File: config.mk
export PLATFORM = asap7
export DESIGN_NAME = pipe_stage_skid_reg
export DESIGN_NICKNAME = d
export VERILOG_FILES = /design/src/rtl/pipe_stage_skid_reg.sv
export SDC_FILE = /design/constraint.sdc
export NUM_CORES = 1
export LEC_CHECK = 0
export BUFFER_PORTS_ARGS = -buffer_cell BUFx2_ASAP7_75t_R
export CORE_MARGIN = 3
export CORE_UTILIZATION = 45
export CORNER = TC
export DETAILED_ROUTE_END_ITERATION = 10
export PLACE_DENSITY = 0.69
export SYNTH_ARGS = -nofsm -noshare
export SYNTH_HDL_FRONTEND = slang
export SYNTH_SLANG_ARGS = --single-unit
export TNS_END_PERCENT = 10
File: constraint.sdc
# times in ps, capacitances in fF
create_clock -name clk -period 560 [get_ports clk]
set_clock_uncertainty 5 [all_clocks]
set_input_delay 56 -clock clk [delete_from_list [all_inputs] [get_ports clk]]
set_output_delay 56 -clock clk [all_outputs]
set_load 0.5 [all_outputs]
File: src/rtl/pipe_stage_skid_reg.sv
// Purpose: pipeline stage register with an optional second (skid) entry that carries a datapath payload and a control bundle.
// Latency: one cycle from accept to out_valid, with one beat per cycle throughput while downstream is ready.
// Backpressure: SKID=1 gives a registered in_ready that drops only when the skid entry is full; SKID=0 gives in_ready = ~main_valid | fire.
module pipe_stage_skid_reg #(
    parameter int DATA_W = 32,
    parameter int CTRL_W = 16,
    parameter int SKID   = 1
) (
    input  logic              clk,
    input  logic              rst,
    input  logic              in_valid,
    output logic              in_ready,
    input  logic [DATA_W-1:0] in_data,
    input  logic [CTRL_W-1:0] in_ctrl,
    output logic              out_valid,
    input  logic              out_ready,
    output logic [DATA_W-1:0] out_data,
    output logic [CTRL_W-1:0] out_ctrl,
    input  logic              hold,
    input  logic              flush,
    output logic [1:0]        occupancy
);

    localparam bit HAS_SKID = (SKID != 0);

    logic              main_valid_q, main_valid_d;
    logic [DATA_W-1:0] main_data_q,  main_data_d;
    logic [CTRL_W-1:0] main_ctrl_q,  main_ctrl_d;
    logic              skid_valid_q, skid_valid_d;
    logic [DATA_W-1:0] skid_data_q,  skid_data_d;
    logic [CTRL_W-1:0] skid_ctrl_q,  skid_ctrl_d;
    logic              in_ready_q,   in_ready_d;

    logic fire;
    logic accept;

    // Handshake qualifiers; hold behaves exactly like a deasserted out_ready.
    always_comb begin
        fire     = main_valid_q & out_ready & ~hold;
        in_ready = HAS_SKID ? in_ready_q : (~main_valid_q | fire);
        accept   = in_valid & in_ready;
    end

    // Next-state for the main and skid entries; flush squashes everything, including this cycle's accept.
    always_comb begin
        main_valid_d = main_valid_q;
        main_data_d  = main_data_q;
        main_ctrl_d  = main_ctrl_q;
        skid_valid_d = skid_valid_q;
        skid_data_d  = skid_data_q;
        skid_ctrl_d  = skid_ctrl_q;

        if (flush) begin
            main_valid_d = 1'b0;
            main_data_d  = '0;
            main_ctrl_d  = '0;
            skid_valid_d = 1'b0;
            skid_data_d  = '0;
            skid_ctrl_d  = '0;
        end else if (!main_valid_q) begin
            // Skid is never occupied while main is empty, so an empty main just takes the new beat.
            if (accept) begin
                main_valid_d = 1'b1;
                main_data_d  = in_data;
                main_ctrl_d  = in_ctrl;
            end
        end else if (fire) begin
            if (skid_valid_q) begin
                // in_ready is low while skid is full, so no accept can race this move.
                main_valid_d = 1'b1;
                main_data_d  = skid_data_q;
                main_ctrl_d  = skid_ctrl_q;
                skid_valid_d = 1'b0;
                skid_data_d  = '0;
                skid_ctrl_d  = '0;
            end else if (accept) begin
                main_valid_d = 1'b1;
                main_data_d  = in_data;
                main_ctrl_d  = in_ctrl;
            end else begin
                main_valid_d = 1'b0;
                main_data_d  = '0;
                main_ctrl_d  = '0;
            end
        end else if (accept && HAS_SKID) begin
            // Main is stalled; park the incoming beat behind it.
            skid_valid_d = 1'b1;
            skid_data_d  = in_data;
            skid_ctrl_d  = in_ctrl;
        end

        // Registered ready: a free skid slot is what guarantees room next cycle.
        in_ready_d = ~skid_valid_d;
    end

    // State registers with asynchronous active-high reset; in_ready comes up asserted.
    always_ff @(posedge clk or posedge rst) begin
        if (rst) begin
            main_valid_q <= 1'b0;
            main_data_q  <= '0;
            main_ctrl_q  <= '0;
            skid_valid_q <= 1'b0;
            skid_data_q  <= '0;
            skid_ctrl_q  <= '0;
            in_ready_q   <= 1'b1;
        end else begin
            main_valid_q <= main_valid_d;
            main_data_q  <= main_data_d;
            main_ctrl_q  <= main_ctrl_d;
            skid_valid_q <= skid_valid_d;
            skid_data_q  <= skid_data_d;
            skid_ctrl_q  <= skid_ctrl_d;
            in_ready_q   <= in_ready_d;
        end
    end

    // Downstream view: a bubble always carries an all-zero control bundle so no enable leaks out.
    always_comb begin
        out_valid = main_valid_q;
        out_data  = main_data_q;
        out_ctrl  = main_valid_q ? main_ctrl_q : '0;
        occupancy = {1'b0, main_valid_q} + {1'b0, skid_valid_q};
    end

endmodule
==> impl_metrics.toml, run 1 <==
[run_status]
outcome = "finished clean"

[sta]
period_share_pct = 68.74
maxSlewHeadroom_pct = 36.28
setup_slack_ps = 175.1
fin_setup_tns_ps = 0
rsz0062_at_grt = "false"
max_freq_mhz = 2598
fin_crit_ps = 384.9
hold_violations = 0
setup_viol = 0
finalMaxSlewViolations = 0
holdWs_ps = 3.388
tightest_slew_ps = 203.9

[synth]
syn_area_um2 = 67.39
synth_top_area_share_pct = 55.69
synth.avg_cell_area_um2 = 0.1604
synth_common_cells = "INVx1 (101), DFFASRHQNx1 (99), AO22x1 (79), AO32x1 (48), BUFx2 (23)"
synth.most_common_cell = "INVx1"
yosysTopAreaCell = "DFFASRHQNx1"
synth_seq_cells = 99
ys_seq_area_share_pct = 55.69
yosys_warnings = 1
ys.flop_type = "DFFASRHQNx1"
async_reset_ff_share_pct = 100.0
synth_area_leaders = "DFFASRHQNx1 (56%), AO22x1 (15%), AO32x1 (8.3%), INVx1 (6.6%), AO22x2 (3.9%)"
netlist_instances = 420
yosysUniqueCellTypes = 23

[min_path]
min_path_type = "in -> reg"

[clocking]
cts_root_buf = "BUFx4"
cts_buffers = 9
cts_max_level = 3
cts.clk_slew.worst_paths_ps = 29
cts_sinks = 99
cts_buffer_depth = 2
clock_latency_ps = 66
cts_tree = "built"

[finish]
nFillCells = 784
fin_nets = 663
regArea_um2 = 37.53
area.growth.synth_to_final_pct = 21.12
layout-drive-gt1-share_pct = 26.22
multi_input_comb_area_um2 = 21.96
antenna_cells = 0
stdcell_area_um2 = 81.62

[placement]
gp_congestion = 0.5343
place_ws_ps = 195.9
dpl.hpwl_um = 1144
place_area_um2 = 79.29
port_buffers = 105

[pwr]
power_frac_seq_pct = 43.5
internal-power_mw = 0.2355
switchingPower_mw = 0.1106
p_leak_nw = 47.20
finalPower_mw = 0.3462
clockPowerShare_pct = 36.3
ir_drop_mv = 1.247
combPwrFrac_pct = 20.2
power.density_mw_per_mm2 = 4241
switching_share_pct = 31.96

[grt]
grt_use_total_pct = 5.785
gr-total-overflow = 0
grt_pass1_wl_um = 2390
top_usage_layer = "M2"
m2_usage_pct = 11.29
use_m3_pct = 10.33
use_m4_pct = 3.033
grt_pass1_vias = 4371
grt_max_degree = 65

[critical_path]
cp.arrival_ps = 324
reg2reg_depth = 5
cp-start-kind = "flop"
r2r_slack_ps = 189
cp_slowest_cell = "DFFASRHQNx1"
endpoint = "occupancy[1]"
crit_chain = "BUFx3 -> OR2x2 -> INVx2 -> BUFx2"
critPathKind = "reg -> out"
crit_required_ps = 499
cp_num_buf_inv = 3
r2r_start = "out_valid"
worstReg2RegEnd = "out_data[21]"
crit_family = "buffers and inverters"
max_stage_delay_ps = 59
cp_max_fo = 49
endpoint_kind = "primary output"
worst-path-stages = 4
cp-startpoint = "out_valid"

[detailed_routing]
viasPerCell = 6.848
route.vias.total = 4807
drtIter0Drc = 95
antenna_left = 0
drc = 0
drt_wl_total_um = 1608
wl_per_cell_um = 2.291
drtPass1Iterations = 4

[floorplanning]
fp-row-count = 44
die_area_um2 = 332.6
core_area_um2 = 145.0
io_pins = 106
initial_core_util_pct = 46.48
fp.dieW_um = 18.24
die_height_um = 18.24

[job]
drv_cap = 0
[final cells by class]
type	count	area share [%]
flip-flops and latches	99	45.98
multi-input cells	178	26.90
repair buffers	118	10.66
inverters	104	5.681
tie cells	99	5.305
well taps	88	3.144
clock buffers	16	2.322
[how the worst min path moves through the flow]
stage / start / to / slack, ps / depth (start not counted)
final: in_ctrl[12] / skid_ctrl_q[12] / 3 / 2
after global routing: in_ctrl[9] / skid_ctrl_q[9] / 0.1 / 2
after CTS: in_ctrl[12] / skid_ctrl_q[12] / 2 / 2
after detailed placement: skid_data_q[4] / skid_data_q[4] / 63 / 2
after global placement: skid_ctrl_q[8] / skid_ctrl_q[8] / 62 / 2
after floorplan: flush / out_valid / 46 / 1
[metal layers]
layer	wire, um	vias to the layer above
M4	204	87
M1	-	1752
M6	0	0
M5	165	4
M2	528	2662
M7	0	-
M3	709	302
[registers in the layout, indices dropped and copies added (netlist names)]
register and count:
out_valid 1, out_data 32, in_ready 1, skid_data_q 32, main_ctrl_q 16, skid_ctrl_q 16
skid_valid_q 1
[cell families after synthesis]
group,synth area share [%]
flops,55.69
compound gates,29.08
buf+inv,11.66
other cells,0.06491
simple gates,3.267
xor+xnor,0.2380
[worst reg2reg max path: stages (launching register included)]
cell	delay, ps
DFFASRHQNx1	58
BUFx3	50
OR3x1	41
AND3x1	96
BUFx3	68
AO22x1	37
[through the flow]
stage / util, % / cells
global placement: 54.69 / 680
floorplan: - / 518
finish: 56.30 / 702
CTS: 56.04 / 697
global route: 56.30 / 702
detailed placement: 54.69 / 680
[power by group through the flow]
stage	sequential [mW]	combinational (mW)	clock, mW
after detailed placement	0.155	0.0698	0
after CTS	0.151	0.0701	0.128
final	0.151	0.0701	0.126
after global placement	0.155	0.0689	0
after floorplan	0.154	0.0520	0
after global routing	0.151	0.0751	0.135
[repair_timing]
item | in CTS | in global routing
hold buffers | 1 | 5
setup buffers | 0 | 0
endpoints found under the hold margin | 1 | 5
gates resized for setup | 0 | 0
[cell usage in the layout, fill, tap and decap left out, drive strengths merged, types with 3 or more instances in the layout]
cell type / instances
BUF: 134
INV: 104
DFFASRHQN: 99
TIEHI: 99
AO22: 97
AO32: 48
NOR2: 16
OR3: 3
AOI21: 3
NAND2: 3
No activity file was read; power rests on OpenSTA's default activity.
==> run 2, diff against run 1 <==
--- a/config.mk
+++ b/config.mk
@@ -10,7 +10,7 @@
 export CORE_UTILIZATION = 45
 export CORNER = TC
 export DETAILED_ROUTE_END_ITERATION = 10
-export PLACE_DENSITY = 0.69
+export PLACE_DENSITY = 0.71
 export SYNTH_ARGS = -nofsm -noshare
 export SYNTH_HDL_FRONTEND = slang
 export SYNTH_SLANG_ARGS = --single-unit
==> constraint.sdc (replaced) <==
# times in ps, capacitances in fF
create_clock -name clk -period 350 [get_ports clk]
set_clock_uncertainty 5 [all_clocks]
set_input_delay 35 -clock clk [delete_from_list [all_inputs] [get_ports clk]]
set_output_delay 35 -clock clk [all_outputs]
set_load 0.5 [all_outputs]
==> impl_metrics.toml, run 2 (synthesis gave the netlist of run 1 again) <==
[run_status]
outcome = "finished clean"

[detailed_routing]
viasPerCell = 6.464
drtIter0Drc = 108
drc = 0
m3WireLength_um = 784
route.vias.total = 5152
antenna_left = 0
drtPass1Iterations = 3
drt_wl_total_um = 1637
dr_wl_m4_um = 215
wl_m2_um = 510
wl_per_cell_um = 2.054

[floorplanning]
die_height_um = 18.24
die_area_um2 = 332.6
core_area_um2 = 145.0
io_pins = 106
fp.dieW_um = 18.24
initial_core_util_pct = 46.48
fp-row-count = 44

[sta]
hold_violations = 0
setup_viol = 0
period_share_pct = 90.99
fin_setup_tns_ps = 0
max_freq_mhz = 3140
maxSlewHeadroom_pct = 42.72
tightest_slew_ps = 183.3
rsz0062_at_grt = "false"
finalMaxSlewViolations = 0
setup_slack_ps = 31.55
holdWs_ps = 6.990
fin_crit_ps = 318.5

[clocking]
cts_tree = "built"
cts_max_level = 3
cts_setup_buffers = 0
cts_sinks = 99
cts_buffer_depth = 2
cts_buffers = 9
cts.clk_slew.worst_paths_ps = 27
cts_root_buf = "BUFx4"
clock_latency_ps = 66

[finish]
fin_nets = 760
final_common_cell = "BUFx2"
layout-drive-gt1-share_pct = 36.11
final_cell_mix = "BUFx2 (206), INVx1 (100), DFFASRHQNx1 (99), TIEHIx1 (99), AO22x1 (79)"
stdcell_area_um2 = 88.66
antenna_cells = 0
area.growth.synth_to_final_pct = 31.57

[critical_path]
crit_required_ps = 310
cp_max_fo = 49
critPathKind = "reg -> out"
endpoint_kind = "primary output"
cp-start-kind = "flop"
cp.arrival_ps = 278
r2r_slack_ps = 44

[job]
drv_cap = 0

[placement]
port_buffers = 105
gp_congestion = 0.5530
place_ws_ps = 56.93
dpl.hpwl_um = 1141
place_area_um2 = 79.72

[min_path]
min_path_type = "in -> reg"

[grt]
gr-total-overflow = 0
grt_use_total_pct = 5.941
grt_max_degree = 57
grt_pass1_vias = 4866
grt_pass1_wl_um = 2503

[pwr]
p_leak_nw = 54.02
power.density_mw_per_mm2 = 6270
ir_drop_mv = 1.928
## run 2: area by class of cell
type	instances	area [um2]
clock buffer	13	1.545
tap	88	2.566
tie	99	4.330
clock inverter	1	0.08748
fill	743	56.32
multi-input combinational	178	21.96
sequential	99	37.53
timing repair buffer	215	15.99
inverter	104	4.651
## run 2: final timing paths
kind	from	to	cells after the start
min reg2reg	skid_ctrl_q[8]	skid_ctrl_q[8]	2
max reg2reg	out_valid	skid_data_q[26]	3
min	in_valid	out_valid	4
min in group asynchronous	rst	out_data[8]	3
max in group asynchronous	rst	out_data[27]	4
max	out_valid	occupancy[1]	3
## run 2: repair_timing
action                                 4_1_cts  5_1_grt
endpoints found under the hold margin      108       19
setup endpoints to repair                    0        1
resized for setup                            0        1
hold buffers                                81       19
## run 2: metrics by stage
stage                     utilization [%]  total power [mW]  std cells
final                               61.15            0.5559        797
after global routing                61.15            0.5801        797
after global placement              54.99            0.3589        683
after detailed placement            54.99            0.3608        683
after floorplan                         -            0.3301        518
after CTS                           60.19            0.5570        778
## run 2: report_power, final
part	internal [mW]	switching, mW	total [mW]
clock	0.0816	0.102	0.183
combinational	0.0614	0.0696	0.131
sequential	0.232	0.00914	0.242
total	0.375	0.181	0.556
## run 2: routing by layer
metal  vias to the layer above  share of wire (%)  track usage (%)
M4                          78                 13            2.759
M6                           0                  0                0
M3                         340                 48            11.82
M5                           0                7.8            3.111
M1                        1944                  -                -
M7                           -                  0                0
M2                        2790                 31            11.43
## run 2: critical path: stages (launching register included)
cell	delay, ps
DFFASRHQNx1	90
OR2x2	39
INVx3	38
BUFx2	36
==> run 3, diff against run 2 <==
--- a/config.mk
+++ b/config.mk
@@ -11,6 +11,7 @@
 export CORNER = TC
 export DETAILED_ROUTE_END_ITERATION = 10
 export PLACE_DENSITY = 0.71
+export REMOVE_ABC_BUFFERS = 1
 export SYNTH_ARGS = -nofsm -noshare
 export SYNTH_HDL_FRONTEND = slang
 export SYNTH_SLANG_ARGS = --single-unit
==> impl_metrics.toml, run 3 (synthesis gave the netlist of run 1 again) <==
[run_status]
outcome = "finished clean"

[clocking]
cts_root_buf = "BUFx4"
cts_setup_buffers = 0
cts.clk_slew.worst_paths_ps = 26
cts_buffers = 9
cts_max_level = 3
cts_sinks = 99
cts_tree = "built"
cts_buffer_depth = 2
clock_latency_ps = 65

[finish]
antenna_cells = 0
final_cell_mix = "BUFx2 (210), INVx1 (100), DFFASRHQNx1 (99), TIEHIx1 (99), AO22x1 (79)"
area.growth.synth_to_final_pct = 31.20
nFillCells = 752
fin_nets = 759
regArea_um2 = 37.53
layout-drive-gt1-share_pct = 36.20
multi_input_comb_area_um2 = 21.96
final_common_cell = "BUFx2"
final_cell_count_no_fill = 798
stdcell_area_um2 = 88.41

[min_path]
min_path_type = "in -> async"

[critical_path]
endpoint = "occupancy[0]"
cp_num_buf_inv = 2
worstReg2RegEnd = "out_data[24]"
cp-start-kind = "flop"
crit_family = "flip-flops"
cp.arrival_ps = 274
reg2reg_depth = 5
r2r_slack_ps = 62
r2r_start = "out_valid"
worst-path-stages = 3
cp_slowest_cell = "DFFASRHQNx1"
cp-startpoint = "out_valid"
max_stage_delay_ps = 87
crit_required_ps = 310
crit_chain = "BUFx3 -> XOR2x2 -> BUFx2"
endpoint_kind = "primary output"
cp_max_fo = 18
critPathKind = "reg -> out"

[detailed_routing]
dr_wl_m4_um = 293
m3WireLength_um = 770
drt_wl_total_um = 1710
drc = 0
wl_per_cell_um = 2.143
wl_m2_um = 552
drtIter0Drc = 163
drtPass1Iterations = 6
antenna_left = 0
viasPerCell = 6.654
route.vias.total = 5310

[sta]
maxSlewHeadroom_pct = 55.04
finalMaxSlewViolations = 0
rsz0062_at_grt = "false"
period_share_pct = 89.75
setup_viol = 0
holdWs_ps = 2.661
max_freq_mhz = 3184
tightest_slew_ps = 143.9
hold_violations = 0
fin_setup_tns_ps = 0
fin_crit_ps = 314.1

[pwr]
p_leak_nw = 53.57
power_frac_seq_pct = 44.7
switching_share_pct = 34.02
power.density_mw_per_mm2 = 6112
internal-power_mw = 0.3565
clockPowerShare_pct = 30.8
switchingPower_mw = 0.1838
ir_drop_mv = 1.916
finalPower_mw = 0.5403
combPwrFrac_pct = 24.5

[grt]
top_usage_layer = "M2"
m2_usage_pct = 12.96
grt_pass1_vias = 4882
use_m3_pct = 11.14
grt_use_total_pct = 6.135
grt_pass1_wl_um = 2584
use_m4_pct = 3.651
gr-total-overflow = 0
grt_max_degree = 49

[placement]
gp_congestion = 0.5541
place_area_um2 = 79.69
dpl.hpwl_um = 1151
dp.cells = 682
port_buffers = 105

[floorplanning]
core_area_um2 = 145.0
initial_core_util_pct = 46.48
io_pins = 106
fp.dieW_um = 18.24
die_height_um = 18.24
fp-row-count = 44
die_area_um2 = 332.6

[job]
drv_cap = 0
==> run 3: power groups by stage <==
stage / Clock [mW] / Combinational (mW) / Sequential (mW)
after floorplan: 0 / 0.0694 / 0.249
after global placement: 0 / 0.112 / 0.248
after detailed placement: 0 / 0.113 / 0.248
after CTS: 0.170 / 0.128 / 0.242
after global routing: 0.181 / 0.141 / 0.242
final: 0.167 / 0.132 / 0.242
==> run 3: worst min path at each step <==
stage / from / end / slack [ps] / cells past startpoint
after floorplan: flush / out_valid / 25 / 1
after global placement: flush / out_valid / 48 / 2
after detailed placement: flush / out_valid / 49 / 2
after CTS: in_ctrl[9] / skid_ctrl_q[9] / 0.07 / 3
after global routing: rst / out_data[1] / 0.4 / 3
final: rst / skid_data_q[6] / 3 / 3
==> run 3: final cells by class <==
class                      count  share of cell area (%)
sequential                    99                   42.45
multi-input combinational    178                   24.84
timing repair buffer         214                   18.06
inverter                     104                   5.244
tie                           99                   4.898
tap                           88                   2.902
clock buffer                  14                   1.451
clock inverter                 2                  0.1649
==> run 3: per-layer routing <==
layer,share of wire (%),up-vias
M6,0,0
M5,5.4,0
M3,45,455
M7,0,-
M2,32,2848
M4,17,63
M1,-,1944
==> run 3: worst reg2reg max path, stage delays in order, from the launching register on <==
cell	delay, ps
DFFASRHQNx1	87
INVx3	18
OR3x1	23
AND3x1	27
BUFx3	56
AO22x1	54
==> run 3: timing repair <==
action	in CTS	in global routing
resized for setup	0	0
endpoints found under the setup margin	0	0
endpoints found under the hold margin	130	22
hold buffers	78	22
==> run 3: per-stage QoR <==
stage / utilization, % / setup slack [ps]
detailed placement: 54.97 / 68.84
CTS: 59.88 / 34.63
floorplan: - / -67.55
global route: 60.98 / 24.35
finish: 60.98 / 35.89
global placement: 54.97 / 76.59
